<file path="config.mk">
export PLATFORM = ihp-sg13g2
export DESIGN_NAME = pc_redirect_ctrl
export DESIGN_NICKNAME = d
export VERILOG_FILES = /design/src/rtl/pc_redirect_ctrl_pkg.sv /design/src/rtl/pc_redirect_ctrl_prio_sel.sv /design/src/rtl/pc_redirect_ctrl.sv
export SDC_FILE = /design/constraint.sdc
export NUM_CORES = 1
export LEC_CHECK = 0
export BUFFER_PORTS_ARGS = -buffer_cell sg13g2_buf_2
export CAP_MARGIN = 5
export CORE_ASPECT_RATIO = 0.5
export CORE_MARGIN = 35
export CORE_UTILIZATION = 52
export CTS_BUF_LIST = sg13g2_buf_4 sg13g2_buf_8 sg13g2_buf_16
export DETAILED_ROUTE_END_ITERATION = 6
export GPL_TIMING_DRIVEN = 0
export MAX_ROUTING_LAYER = Metal4
export PLACE_DENSITY_LB_ADDON = 0.2
export SLEW_MARGIN = 10
export SYNTH_ARGS = -nofsm -noshare
export SYNTH_HDL_FRONTEND = slang
export SYNTH_HIERARCHICAL = 1
export SYNTH_SLANG_ARGS = --single-unit
</file>
<file path="constraint.sdc">
create_clock -name clk -period 1.4 [get_ports clk]
set_input_delay 0.14 -clock clk [delete_from_list [all_inputs] [get_ports clk]]
set_output_delay 0.14 -clock clk [all_outputs]
set_load 0.01 [all_outputs]
</file>
<file path="src/rtl/pc_redirect_ctrl_pkg.sv">
// Shared types and defaults for the PF PC redirect controller.
package pc_redirect_ctrl_pkg;

  localparam int unsigned XLEN = 32;

  localparam logic [XLEN-1:0] DEF_RESET_VEC = 32'hBFC0_0000;
  localparam logic [XLEN-1:0] DEF_EX_VEC    = 32'hBFC0_0380;

  // Encoding is ordered so that a numeric compare equals a priority compare.
  typedef enum logic [1:0] {
    RD_NONE = 2'd0,
    RD_BR   = 2'd1,
    RD_ERET = 2'd2,
    RD_EX   = 2'd3
  } rd_src_t;

  typedef enum logic {
    S_IDLE = 1'b0,
    S_PEND = 1'b1
  } state_t;

endpackage

</file>
<file path="src/rtl/pc_redirect_ctrl_prio_sel.sv">
// Priority encode of live redirect sources and arbitration against a held redirect.
module rd_prio_sel
  import pc_redirect_ctrl_pkg::*;
#(
  parameter logic [XLEN-1:0] EX_VEC = DEF_EX_VEC
) (
  input  logic            br_req,
  input  logic [XLEN-1:0] br_target,
  input  logic            eret_req,
  input  logic [XLEN-1:0] epc,
  input  logic            ex_req,
  input  rd_src_t         pend_src,
  input  logic [XLEN-1:0] pend_tgt,
  output rd_src_t         live_src,
  output logic [XLEN-1:0] live_tgt,
  output logic [XLEN-1:0] eff_tgt,
  output logic            override
);

  // Live source: exception beats ERET beats branch.
  always_comb begin
    live_src = RD_NONE;
    live_tgt = '0;
    if (ex_req) begin
      live_src = RD_EX;
      live_tgt = EX_VEC;
    end else if (eret_req) begin
      live_src = RD_ERET;
      live_tgt = epc;
    end else if (br_req) begin
      live_src = RD_BR;
      live_tgt = br_target;
    end
  end

  // Live wins only when strictly higher; ties keep the older pending redirect.
  always_comb begin
    override = (live_src > pend_src);
    eff_tgt  = override ? live_tgt : pend_tgt;
  end

endmodule

</file>
<file path="src/rtl/pc_redirect_ctrl.sv">
// Pre-fetch PC register with redirect arbitration, hold-while-busy and flush strobes.
module pc_redirect_ctrl
  import pc_redirect_ctrl_pkg::*;
#(
  parameter logic [XLEN-1:0] RESET_VEC = DEF_RESET_VEC,
  parameter logic [XLEN-1:0] EX_VEC    = DEF_EX_VEC
) (
  input  logic            clk,
  input  logic            rst,
  input  logic            pc_wr,
  input  logic            pf_ready,
  input  logic            br_req,
  input  logic [XLEN-1:0] br_target,
  input  logic            eret_req,
  input  logic [XLEN-1:0] epc,
  input  logic            ex_req,
  output logic [XLEN-1:0] pf_pc,
  output logic            front_flush,
  output logic            pf_flush,
  output logic            pf_cancel,
  output logic            rd_pending
);

  state_t          state;
  rd_src_t         pend_src;
  logic [XLEN-1:0] pend_tgt;
  rd_src_t         live_src;
  logic [XLEN-1:0] live_tgt;
  logic [XLEN-1:0] eff_tgt;
  logic            override;

  rd_prio_sel #(
    .EX_VEC (EX_VEC)
  ) u_prio_sel (
    .br_req    (br_req),
    .br_target (br_target),
    .eret_req  (eret_req),
    .epc       (epc),
    .ex_req    (ex_req),
    .pend_src  (pend_src),
    .pend_tgt  (pend_tgt),
    .live_src  (live_src),
    .live_tgt  (live_tgt),
    .eff_tgt   (eff_tgt),
    .override  (override)
  );

  // PC / pending-redirect FSM.
  always_ff @(posedge clk or posedge rst) begin
    if (rst) begin
      state    <= S_IDLE;
      pf_pc    <= RESET_VEC;
      pend_src <= RD_NONE;
      pend_tgt <= '0;
    end else begin
      case (state)
        S_IDLE: begin
          if (live_src != RD_NONE) begin
            if (pf_ready) begin
              pf_pc <= live_tgt;
            end else begin
              pend_src <= live_src;
              pend_tgt <= live_tgt;
              state    <= S_PEND;
            end
          end else if (pc_wr && pf_ready) begin
            pf_pc <= pf_pc + XLEN'(4);
          end
        end
        S_PEND: begin
          if (pf_ready) begin
            pf_pc    <= eff_tgt;
            pend_src <= RD_NONE;
            pend_tgt <= '0;
            state    <= S_IDLE;
          end else if (override) begin
            pend_src <= live_src;
            pend_tgt <= live_tgt;
          end
        end
        default: state <= S_IDLE;
      endcase
    end
  end

  // Flush / cancel strobes accompany the redirect in the same cycle.
  always_comb begin
    pf_flush  = 1'b0;
    pf_cancel = 1'b0;
    case (state)
      S_IDLE: begin
        if (live_src != RD_NONE) begin
          pf_flush  = 1'b1;
          pf_cancel = !pf_ready;
        end
      end
      S_PEND: begin
        if (pf_ready) begin
          pf_flush = 1'b1;
        end else if (override) begin
          pf_cancel = 1'b1;
        end
      end
      default: ;
    endcase
  end

  // Front-end flush only for MEM-stage commits; ID handles its own branch shadow.
  assign front_flush = ex_req | eret_req;

  assign rd_pending = (state == S_PEND);

endmodule

</file>
-- Word-level counts from Yosys, hierarchy flattened
Cells that the tools add are included.
- bits in registers: 67
- latch bits: 0
- RAM bits: 0
- memory bits (read-only): 0
- input bits: 71
- output and inout bits: 36
- word-level logic and storage cells: 51
- memories: 0
- add/subtract/negate cells: 1
- multipliers: 0
- divide/modulo/power cells: 0
- magnitude comparators: 1
- equality and inequality tests: 6
- shifts and indexed selects: 0
- muxes and demuxes: 31
- bitwise operators: 2
- reductions and logical operators: 6
- operators with widths (operator ; number):
    32-bit two-way mux ; 11
    32-bit one-hot mux with 2 select lines ; 2
    32-bit by 3-bit adder with 32-bit output (second input constant) ; 1
    2-bit two-way mux ; 6
    1-bit two-way mux ; 8
    2-bit != test (second input constant) ; 3
    3-bit != test (second input constant) ; 2
    1-bit one-hot mux with 2 select lines ; 3
    3-bit AND reduction ; 2
    2-bit one-hot mux with 2 select lines ; 1
    3-bit by 2-bit != test with 1-bit output (second input constant) ; 1
    2-bit greater-than comparator ; 1
    2-bit AND reduction ; 1
    2-bit nonzero test ; 1
    1-bit logical AND ; 1
    1-bit zero test ; 1
    1-bit inverter ; 1
    1-bit bitwise OR ; 1

-- Logic depth before layout (Yosys ltp)
Gate-level depths: netlist of the first run.
- depth after elaboration: 7
- gate-level depth with buffers: 12
- mapped depth without buffers: 8

-- Hierarchy
The synthesis of the first run kept the hierarchy.
- by module, submodules not included (module ; times used ; cells each ; area an instance (sq um) ; seq. area each (sq um)):
    pc_redirect_ctrl ; 1 ; 488 ; 7115.2 ; 3282.2
    rd_prio_sel ; 1 ; 152 ; 1734.6 ; 0.0

-- Worst setup path before layout of the first run
Ideal clock, no wire load.
- kind: input to register
- start point: input eret_req
- end point: register pf_pc[3]
- library setup time: 0.129 ns
- arrival: 1.375 ns
- slack: -0.103 ns
- cell stages on the path: 11
- path buffers: 6
- path through: buf_8 nand2b_1 buf_4 nand2b_1 or3_1 buf_1 o21ai_1 buf_1 buf_2 buf_1 a22oi_1
- cells in the longest elaborated chain, start to end: 6
- RTL lines (element ; RTL line ; text):
    from (decl) ; pc_redirect_ctrl.sv:14 ; input logic eret_req,
    2-bit two-way mux * ; pc_redirect_ctrl_prio_sel.sv:27 ; end else if (eret_req) begin
    2-bit two-way mux * ; pc_redirect_ctrl_prio_sel.sv:24 ; if (ex_req) begin
    via live_src[0] ; pc_redirect_ctrl.sv:27 ; rd_src_t live_src;
    2-bit greater-than comparator ; pc_redirect_ctrl_prio_sel.sv:38 ; override = (live_src > pend_src);
    32-bit two-way mux ; - ;
    32-bit two-way mux ; pc_redirect_ctrl.sv:71 ; if (pf_ready) begin
    32-bit one-hot mux with 2 select lines ; pc_redirect_ctrl.sv:56 ; case (state)
    to (signal assigned) ; pc_redirect_ctrl.sv:60 ; pf_pc <= live_tgt;
    to (signal assigned) ; pc_redirect_ctrl.sv:67 ; pf_pc <= pf_pc + XLEN'(4);
    to (signal assigned) ; pc_redirect_ctrl.sv:72 ; pf_pc <= eff_tgt;
    to (decl) ; pc_redirect_ctrl.sv:17 ; output logic [XLEN-1:0] pf_pc,
Mark *: on every way through the listed nets, which the timed path passes. The rest lies on a longest branch. The select of a mux whose other input is x is not followed.
A chain may end at the register's enable or synchronous reset.

-- Worst setup path after layout of the first run
- start point: register pend_src[0]
- end point: register pend_tgt[29]
- cells in the longest elaborated chain, start to end: 4
- RTL lines (element ; RTL line ; text):
    from (decl) ; pc_redirect_ctrl.sv:25 ; rd_src_t pend_src;
    from (signal assigned) ; pc_redirect_ctrl.sv:62 ; pend_src <= live_src;
    from (signal assigned) ; pc_redirect_ctrl.sv:77 ; pend_src <= live_src;
    2-bit greater-than comparator ; pc_redirect_ctrl_prio_sel.sv:38 ;
    via override ; pc_redirect_ctrl.sv:30 ; logic override;
    32-bit two-way mux (2 in series) ; - ;
    32-bit one-hot mux with 2 select lines ; - ;
    to (signal assigned) ; pc_redirect_ctrl.sv:63 ; pend_tgt <= live_tgt;
    to (signal assigned) ; pc_redirect_ctrl.sv:78 ; pend_tgt <= live_tgt;
    to (decl) ; pc_redirect_ctrl.sv:26 ; logic [XLEN-1:0] pend_tgt;
The timed path passes the listed nets, and every way through them passes these cells.

==> results of run 1 <==
==> registers in the layout (all words and copies together), names as in the netlist <==
register / flops
rd_pending: 1
pf_pc: 32
pend_tgt: 32
pend_src: 2
==> path summary, 6_finish.rpt <==
check                             startpoint      endpoint  slack [ns]  depth (start not counted)
worst max-delay path             pend_src[0]  pend_tgt[29]       -0.19                         12
worst min-delay path                pf_ready      pf_pc[1]        0.13                          3
worst max register to register   pend_src[0]  pend_tgt[29]       -0.19                         12
worst min register to register  pend_tgt[27]  pend_tgt[27]        0.30                          2
max in group asynchronous                rst   pend_tgt[6]        0.46                          5
min in group asynchronous                rst     pf_pc[18]        0.25                          3
==> cells in the mapped netlist <==
cell type    n
buf_1       44
nor2_1      27
nor3_1      13
and2_1       6
a21oi_1     31
o21ai_1    109
nor2b_1     20
a21o_1       6
a22oi_1     22
a221oi_1    20
buf_2        7
dfrbpq_1    67
or2_1        4
buf_8        8
or3_1        3
inv_1       69
nor4_1       3
nand4_1     13
nor4_2       3
or4_1        1
mux2_1      33
nand3_1     43
and4_1       4
nand3b_1    22
and3_1      10
nor2_2       1
nand2b_1     6
buf_4        3
nand2_1     42
==> placed cells by master, fill, tap and decap left out, types with 5 or more instances in the layout <==
master      n
nor2_1     21
mux2_1     33
buf_2     130
nand3_1    43
dfrbpq_2    6
a22oi_1    22
and3_1     10
buf_16     34
buf_8      32
a21oi_1    27
inv_1      81
buf_4       9
dfrbpq_1   61
nand2b_1    5
buf_1      97
a221oi_1   20
nand4_1    13
nand2_1    39
nor3_1     10
nor2_2      7
and2_1      6
a21o_1      6
o21ai_1   109
nand3b_1   22
nor2b_1    20
==> critical path, delay by kind of cell (launching register included) <==
kind | cells | cell delay, ns
and+or+nand+nor | 3 | 0.23
DFF | 1 | 0.18
buffers and inverters | 6 | 0.59
AOI/OAI and AO/OA | 3 | 0.42
==> cells by family (layout without fill, tap and decap cells) <==
| kind of cell | count (synthesis) | in the layout | share of synthesized area |
|---|---|---|---|
| flops | 67 | 67 | 0.371 |
| compound gates | 188 | 188 | 0.212 |
| simple gates | 221 | 221 | 0.238 |
| buf+inv | 131 | 384 | 0.112 |
| mux | 33 | 33 | 0.0677 |
==> per-layer routing <==
layer | GRT usage | vias up
Metal4 | 0.0110 | 0
Metal1 | - | 2809
Metal5 | - | -
Metal2 | 0.220 | 2959
Metal3 | 0.156 | 530
==> timing repair <==
action                                  in CTS  in global routing
endpoints found under the setup margin      69                 67
resized for setup                           97                 51
pin swaps                                   25                 39
hold buffers                                 0                  0
setup buffers                               41                 23
==> stage by stage <==
stage	area, sq um	power (uW)
finish	12700	7390
global route	12700	7580
CTS	12100	7030
detailed placement	10300	4320
global placement	9870	4240
floorplan	8910	3820
==> cell type report <==
class	count	area share
buffer	59	0.0699
clock buffer	17	0.0589
clock inverter	13	0.00556
inverter	69	0.0297
multi-input combinational	442	0.367
sequential	67	0.259
timing repair buffer	226	0.210
==> where the power goes <==
part / internal, uW / total, uW / switching (uW)
sequential: 2920 / 3070 / 151
clock: 1740 / 2500 / 764
combinational: 963 / 1820 / 855
total: 5620 / 7390 / 1770
==> results by group, run 1 <==
Timing
  – Slew Viols, Final: 0
  – Worst-Margin Slew: 0.393 ns
  – Worst hold slack: 0.128 ns
  – Unrepaired setup endpoints after global routing: true
  – Worst slew margin: 0.843
  – Min Clock Period, post-route: 1.59 ns
  – Clk_skew: 0.00406 ns
  – FMAX: 628 MHz
  – Max-fanout violation count: 1
  – Setup violators final: 58
  – Setup TNS: -4.68 ns
  – Final WS setup: -0.192 ns
  – Period utilization: 1.14
  – Fin. Hold Viols: 0

Floorplan
  – Boundary Pins: 107
  – Initial core utilization: 0.552
  – Core area: 0.0160 sq mm
  – Die height: 162 um
  – Die Area: 0.0413 sq mm
  – Die X: 255 um
  – # rows: 23
  – # Taps: 0

Clock network
  – Clk pin slew, worst setup/hold paths: 0.03 ns
  – H-tree depth: 4
  – CTS tree: done
  – Clock buffer depth: 2
  – Num Clock Sinks: 67
  – Worst-Skew Late Latency: 0.30 ns
  – Root buffer cell: buf_8
  – Total CTS buffers: 17

Routing
  – Vias per cell: 7.05
  – Metal3 wire len: 14.1 mm
  – Total Wirelength: 32.7 mm
  – WL/cell: 36.6 um
  – Highest metal used: Metal4
  – Initial DRT Pass Iterations: 5
  – Metal4 routed WL: 3.49 mm
  – # DRC: 0
  – Remaining antenna violation count: 0
  – Detailed-route via count: 6298
  – DRT Metal2 WL: 15.1 mm
  – Initial DRC count: 688

Worst setup path
  – Worst setup SP type: flip-flop
  – Top cell by count, worst path: buf_8
  – Kind of critical path: flip-flop to flip-flop
  – Critical Path, Cell by Cell: nand2b_1 > a221oi_1 > buf_4 > buf_8 > buf_16 > nor2_2 > a22oi_1 > buf_8 > buf_8 > buf_16 > nand3_1 > o21ai_1
  – Critical Path RT: 1.53 ns
  – Slowest cell on crit path: dfrbpq_2
  – Crit end category: flip-flop
  – Worst Path Arrival: 1.72 ns
  – CP Max Fanout: 8
  – CP max stage delay: 0.18 ns

Synthesis
  – Post-synth net total: 711
  – Synth cell types: 29
  – Yosys top cell by area: dfrbpq_1
  – Mapped cell area: 0.00885 sq mm
  – Yosys warning count: 4
  – Area contributors post-synth: dfrbpq_1 (37%), o21ai_1 (11%), mux2_1 (6.8%)
  – Post-synth top area share: 0.371
  – #FFs+latches synth: 67
  – Mean Syn Cell Area: 13.8 sq um
  – Register area share after synthesis: 0.371
  – Post-Syn Instances: 640

GRT
  – Largest net degree at the start of global routing: 17
  – Antenna violations before repair: 0
  – Vias in the first global route: 5900
  – Gr usage total: 0.131
  – Global-route wire length before repair: 44.5 mm
  – Total grt overflow: 0

Placed design
  – HPWL Detailed: 22.6 mm
  – Placed Cells: 804
  – Setup slack at placement: -1.05 ns
  – RePlAce Congestion: 0.614
  – Port bufs: 106

Cells and area
  – FILL cells: 601
  – Post-Layout Cell Count: 893
  – Register area: 0.00329 sq mm
  – Fin util: 0.794
  – Ratio of cells with drive above 1 in the final layout: 0.263
  – Layout Nets: 953
  – P&R area growth vs syn: 43.8%
  – Ant. Diodes: 0
  – Area of the multi-input gates: 0.00467 sq mm

Outcome
  – Outcome: finished with violations
  – Failing checks: max-fanout violations, negative setup slack

Flow run
  – MaxCap Viol Count: 0

Worst hold path
  – Hold Path Class: primary input to flip-flop

Power and ir drop
  – Peak VDD IR: 9500 uV
  – Pwr/cell area: 581 mW/mm^2
  – LEAKAGE: 0.343 uW
Power figures use the tool's default switching activity.
==> run 2: changes to the inputs <==
--- a/config.mk
+++ b/config.mk
@@ -15,6 +15,7 @@
 export GPL_TIMING_DRIVEN = 0
 export MAX_ROUTING_LAYER = Metal4
 export PLACE_DENSITY_LB_ADDON = 0.2
+export RECOVER_POWER = 100
 export SLEW_MARGIN = 10
 export SYNTH_ARGS = -nofsm -noshare
 export SYNTH_HDL_FRONTEND = slang
==> run 2 against run 1 <==
The flow still finishes with violations (max-fanout violations, negative setup slack). Via count is 0.51% lower. Clock skew about the same. First-iteration DRC count increased by 5.1%. Core utilization decreased by 0.079 points. Critical path depth is the same. Worst hold slack about the same. Routed wire length fell by 0.18%. Clock power hardly changed. Combinational power is essentially flat. Critical endpoint unchanged.
==> results by group, run 2 (synthesis gave the netlist of run 1 again) <==
Worst setup path
  – CP max stage delay: 0.18 ns
  – Top cell by count, worst path: buf_8
  – CP Max Fanout: 8
  – Critical Path, Cell by Cell: nand2b_1 > a221oi_1 > buf_4 > buf_8 > buf_16 > nor2_2 > a22oi_1 > buf_8 > buf_8 > buf_16 > nand3_1 > o21ai_1
  – Kind of critical path: flip-flop to flip-flop
  – Crit end category: flip-flop
  – Critical Path RT: 1.53 ns
  – Slowest cell on crit path: dfrbpq_2
  – Worst setup SP type: flip-flop
  – Worst Path Arrival: 1.71 ns

Outcome
  – Failing checks: max-fanout violations, negative setup slack
  – Outcome: finished with violations

Timing
  – Final WS setup: -0.178 ns
  – Max-fanout violation count: 1
  – FMAX: 634 MHz
  – Fin. Hold Viols: 0
  – Worst slew margin: 0.838
  – Slew Viols, Final: 0
  – Worst-Margin Slew: 0.407 ns
  – Setup violators final: 59
  – Clk_skew: 0.00385 ns
  – Period utilization: 1.13
  – Unrepaired setup endpoints after global routing: true
  – Min Clock Period, post-route: 1.58 ns

GRT
  – Global-route wire length before repair: 44.5 mm
  – GRT Metal2 Usage: 0.220
  – Busiest layer in global routing: Metal2
  – Gr usage total: 0.131
  – Largest net degree at the start of global routing: 17
  – Vias in the first global route: 5900
  – Antenna violations before repair: 0
  – Total grt overflow: 0
  – Metal4 GRT Util: 0.0110
  – Metal3 Resource Use GR: 0.156

Routing
  – Initial DRC count: 723
  – WL/cell: 36.5 um
  – Remaining antenna violation count: 0
  – Total Wirelength: 32.6 mm
  – # DRC: 0
  – Initial DRT Pass Iterations: 5
  – Detailed-route via count: 6266
  – Vias per cell: 7.02

Flow run
  – MaxCap Viol Count: 0

Placed design
  – Placed Cells: 804
  – Port bufs: 106
  – RePlAce Congestion: 0.614
  – HPWL Detailed: 22.6 mm

Floorplan
  – Die X: 255 um
  – # Taps: 0
  – Initial core utilization: 0.552
  – Boundary Pins: 107
  – Core area: 0.0160 sq mm
  – # rows: 23
  – Die Area: 0.0413 sq mm
  – Die height: 162 um

Clock network
  – Root buffer cell: buf_8
  – CTS tree: done
  – Num Clock Sinks: 67
  – Hold-fix buffers at CTS: 0
  – Worst-Skew Late Latency: 0.30 ns
  – Total CTS buffers: 17
  – H-tree depth: 4
  – Clk pin slew, worst setup/hold paths: 0.03 ns
  – Clock buffer depth: 2

Cells and area
  – FILL cells: 606
  – Layout Nets: 953
  – P&R area growth vs syn: 43.6%
  – Ratio of cells with drive above 1 in the final layout: 0.255
  – Fin util: 0.793
  – Most common cell after layout, fill and taps aside: buf_2
  – Commonest non-fill, non-tap cells in the layout: buf_2 (124), o21ai_1 (109), buf_1 (103)
  – Post-Layout Cell Count: 893
  – Largest regs: pend_tgt (32), pf_pc (32), pend_src (2)
  – Area of the multi-input gates: 0.00467 sq mm
  – Ant. Diodes: 0
  – Register area: 0.00329 sq mm

Power and ir drop
  – LEAKAGE: 0.343 uW
  – Peak VDD IR: 9470 uV
  – Pwr/cell area: 581 mW/mm^2

Worst hold path
  – Hold Path Class: primary input to flip-flop
==> run 2: cell count changes in the layout (fill, tap and decap cells not counted) <==
| cell | change |
|---|---|
| inv_2 | -1 |
| buf_2 | -6 |
| buf_1 | +6 |
| inv_1 | +1 |
==> run 2: where the power goes <==
part	switching, uW	total [uW]	internal [uW]
sequential	150	3070	2920
clock	762	2500	1740
combinational	854	1810	959
total	1770	7390	5620
==> run 2: worst max-delay path: cells and delay by family (launching register included) <==
family          cells  cell delay, ns
flops               1            0.18
buf+inv             6            0.59
simple gates        3            0.22
compound gates      3            0.42
==> run 2: stage by stage <==
stage / setup WS, ns / TNS, ns / hold WS [ns] / area, sq um / total power [uW]
6_report: -0.178 / -4.32 / 0.128 / 12700 / 7390
3_3_place_gp: -0.592 / -24.85 / 0.288 / 9870 / 4240
5_1_grt: -0.258 / -9.76 / 0.112 / 12700 / 7580
4_1_cts: -0.0523 / -0.786 / 0.0963 / 12100 / 7030
3_5_place_dp: -1.05 / -52.32 / 0.289 / 10300 / 4320
2_1_floorplan: -0.0242 / -0.0245 / 0.277 / 8910 / 3820
==> run 2: what timing repair did <==
item,4_1_cts,5_1_grt
setup buffers,41,23
gates resized for setup,97,51
pin swaps,25,39
setup endpoints to repair,69,67
==> run 2: worst paths after layout <==
kind | startpoint | end | slack [ns] | depth (start not counted)
hold / removal | pf_ready | pf_pc[1] | 0.13 | 3
hold reg to reg | pend_tgt[27] | pend_tgt[27] | 0.30 | 2
min in group asynchronous | rst | pf_pc[18] | 0.29 | 3
setup reg to reg | pend_src[0] | pend_tgt[29] | -0.18 | 12
setup / recovery | pend_src[0] | pend_tgt[29] | -0.18 | 12
max in group asynchronous | rst | pend_tgt[9] | 0.39 | 5
==> run 2: layout make-up <==
| cell class | instances | area share |
|---|---|---|
| plain buffers | 59 | 0.0699 |
| clock buffers | 17 | 0.0589 |
| clock inverters | 13 | 0.00557 |
| inverters | 69 | 0.0295 |
| multi-input cells | 442 | 0.368 |
| flip-flops and latches | 67 | 0.259 |
| repair buffers | 226 | 0.209 |
==> run 2: metal layers <==
layer	part of all wire	routed length (um)
Metal2	0.46	15000
Metal3	0.43	14100
Metal4	0.11	3490
Metal5	0	0
==> run 3: changes to the inputs <==
--- a/config.mk
+++ b/config.mk
@@ -16,6 +16,7 @@
 export MAX_ROUTING_LAYER = Metal4
 export PLACE_DENSITY_LB_ADDON = 0.2
 export RECOVER_POWER = 100
+export REMOVE_ABC_BUFFERS = 1
 export SLEW_MARGIN = 10
 export SYNTH_ARGS = -nofsm -noshare
 export SYNTH_HDL_FRONTEND = slang
==> run 3 against run 2 <==
The run still ends with max-fanout violations, negative setup slack unresolved. Count of clock-buffer cells in the layout unchanged. Non-clock buffer count up 10. Register-to-register slack worse by 0.08 ns. Via count up 14%. Critical path depth unchanged. Routed wire length up 16%. Flip-flop and latch count unchanged. First-iteration DRC count up 48%. Total power up 0.91%. Combinational power about the same. Final area up 1.5%.
==> results by group, run 3 (synthesis gave the netlist of run 1 again) <==
GRT
  – Global-route wire length before repair: 44.2 mm
  – Gr usage total: 0.130
  – Vias in the first global route: 5858
  – Total grt overflow: 0
  – Antenna violations before repair: 0
  – Largest net degree at the start of global routing: 17

Outcome
  – Outcome: finished with violations
  – Failing checks: max-fanout violations, negative setup slack

Cells and area
  – Area of the multi-input gates: 0.00467 sq mm
  – Largest regs: pend_tgt (32), pf_pc (32), pend_src (2)
  – Most common cell after layout, fill and taps aside: buf_1
  – FILL cells: 517
  – Register area: 0.00330 sq mm
  – Post-Layout Cell Count: 903
  – Final Cell Area: 0.0129 sq mm
  – P&R area growth vs syn: 45.8%
  – Ant. Diodes: 0
  – Ratio of cells with drive above 1 in the final layout: 0.234
  – Commonest non-fill, non-tap cells in the layout: buf_1 (135), o21ai_1 (109), buf_2 (96)
  – Layout Nets: 963

Worst setup path
  – Kind of critical path: flip-flop to flip-flop
  – Crit end category: flip-flop
  – CP Max Fanout: 6
  – Worst setup SP type: flip-flop
  – Worst Path Arrival: 1.82 ns
  – Critical Path RT: 1.55 ns

Floorplan
  – # Taps: 0
  – # rows: 23
  – Die X: 255 um
  – Core area: 0.0160 sq mm
  – Die height: 162 um
  – Boundary Pins: 107
  – Die Area: 0.0413 sq mm
  – Initial core utilization: 0.552

Clock network
  – CTS tree: done
  – Clk pin slew, worst setup/hold paths: 0.03 ns
  – Clock buffer depth: 2
  – Num Clock Sinks: 67
  – Root buffer cell: buf_8
  – Total CTS buffers: 17
  – H-tree depth: 4
  – Worst-Skew Late Latency: 0.30 ns

Timing
  – FMAX: 601 MHz
  – Fin. Hold Viols: 0
  – Worst slew margin: 0.808
  – Period utilization: 1.19
  – Final WS setup: -0.263 ns
  – Unrepaired setup endpoints after global routing: true
  – Min Clock Period, post-route: 1.66 ns
  – Setup violators final: 65
  – Clk_skew: 0.00763 ns
  – Setup TNS: -9.48 ns
  – Max-fanout violation count: 1
  – Slew Viols, Final: 0
  – Worst-Margin Slew: 0.483 ns

Placed design
  – HPWL Detailed: 20.1 mm
  – RePlAce Congestion: 0.606
  – Placed Cells: 775
  – Port bufs: 106
  – Placed instance area: 0.00986 sq mm

Power and ir drop
  – Design Power: 7450 uW
  – Pwr/cell area: 578 mW/mm^2
  – Peak VDD IR: 24300 uV
  – LEAKAGE: 0.347 uW

Routing
  – WL/cell: 41.9 um
  – Remaining antenna violation count: 0
  – # DRC: 0
  – Total Wirelength: 37.8 mm
  – Vias per cell: 7.89
  – Initial DRC count: 1073
  – Initial DRT Pass Iterations: 5
  – Detailed-route via count: 7129

Flow run
  – MaxCap Viol Count: 0

Worst hold path
  – Hold Path Class: primary input to flip-flop
==> run 3: cell types whose count changed in the layout (fill, tap and decap cells not counted), moves of 3 or more <==
cell      change
dfrbpq_1      -3
buf_2        -28
buf_16        +3
buf_8         +3
buf_1        +32
dfrbpq_2      +3
==> run 3: final cells by class <==
| cell class | count | share of cell area |
|---|---|---|
| multi-input cells | 442 | 0.362 |
| repair buffers | 295 | 0.290 |
| flip-flops and latches | 67 | 0.256 |
| clock buffers | 17 | 0.0581 |
| inverters | 69 | 0.0295 |
| clock inverters | 13 | 0.00548 |
==> run 3: what timing repair did <==
| action | CTS | global route |
|---|---|---|
| hold buffers | 0 | 0 |
| resized for setup | 161 | 64 |
| pin swaps | 17 | 43 |
| setup endpoints to repair | 69 | 65 |
| setup buffers | 55 | 56 |
| hold endpoints to repair | 0 | 0 |
==> run 3: stage by stage <==
step                setup slack [ns]  utilization  hold WS (ns)
finish                        -0.263        0.805         0.149
global route                  -0.265        0.805         0.140
CTS                          -0.0411        0.749         0.122
detailed placement             -1.88        0.615         0.290
global placement               -4.58        0.574         0.284
floorplan                      -2.57            -         0.196
==> run 3: critical path, stage by stage, from the launching register on <==
cell and delay (ns):
dfrbpq_2 0.19, nand2b_1 0.10, a221oi_1 0.19, buf_2 0.17
buf_8 0.10, nor2_2 0.04, a22oi_1 0.10, buf_2 0.16
buf_1 0.12, buf_8 0.09, buf_16 0.07, nand3_1 0.11
o21ai_1 0.09
==> run 3: where the power goes <==
part / total (uW) / switching, uW / internal (uW)
combinational: 1790 / 899 / 891
sequential: 3120 / 193 / 2930
clock: 2540 / 805 / 1740
==> run 3: metal layers <==
metal   GRT usage  up-vias  wire length (um)
Metal5          -        -                 0
Metal2      0.240     3308             15900
Metal4     0.0152        0              7380
Metal1          -     2818                 -
Metal3      0.134     1003             14600
==> run 3: final timing paths <==
path,end,slack [ns],cells past startpoint,start
max reg2reg,pend_tgt[15],-0.26,12,pend_src[0]
max,pend_tgt[15],-0.26,12,pend_src[0]
max in group asynchronous,pend_tgt[12],0.37,5,rst
min in group asynchronous,pf_pc[20],0.30,3,rst
min,pend_tgt[26],0.15,5,br_target[26]
min reg2reg,pend_tgt[26],0.30,2,pend_tgt[26]
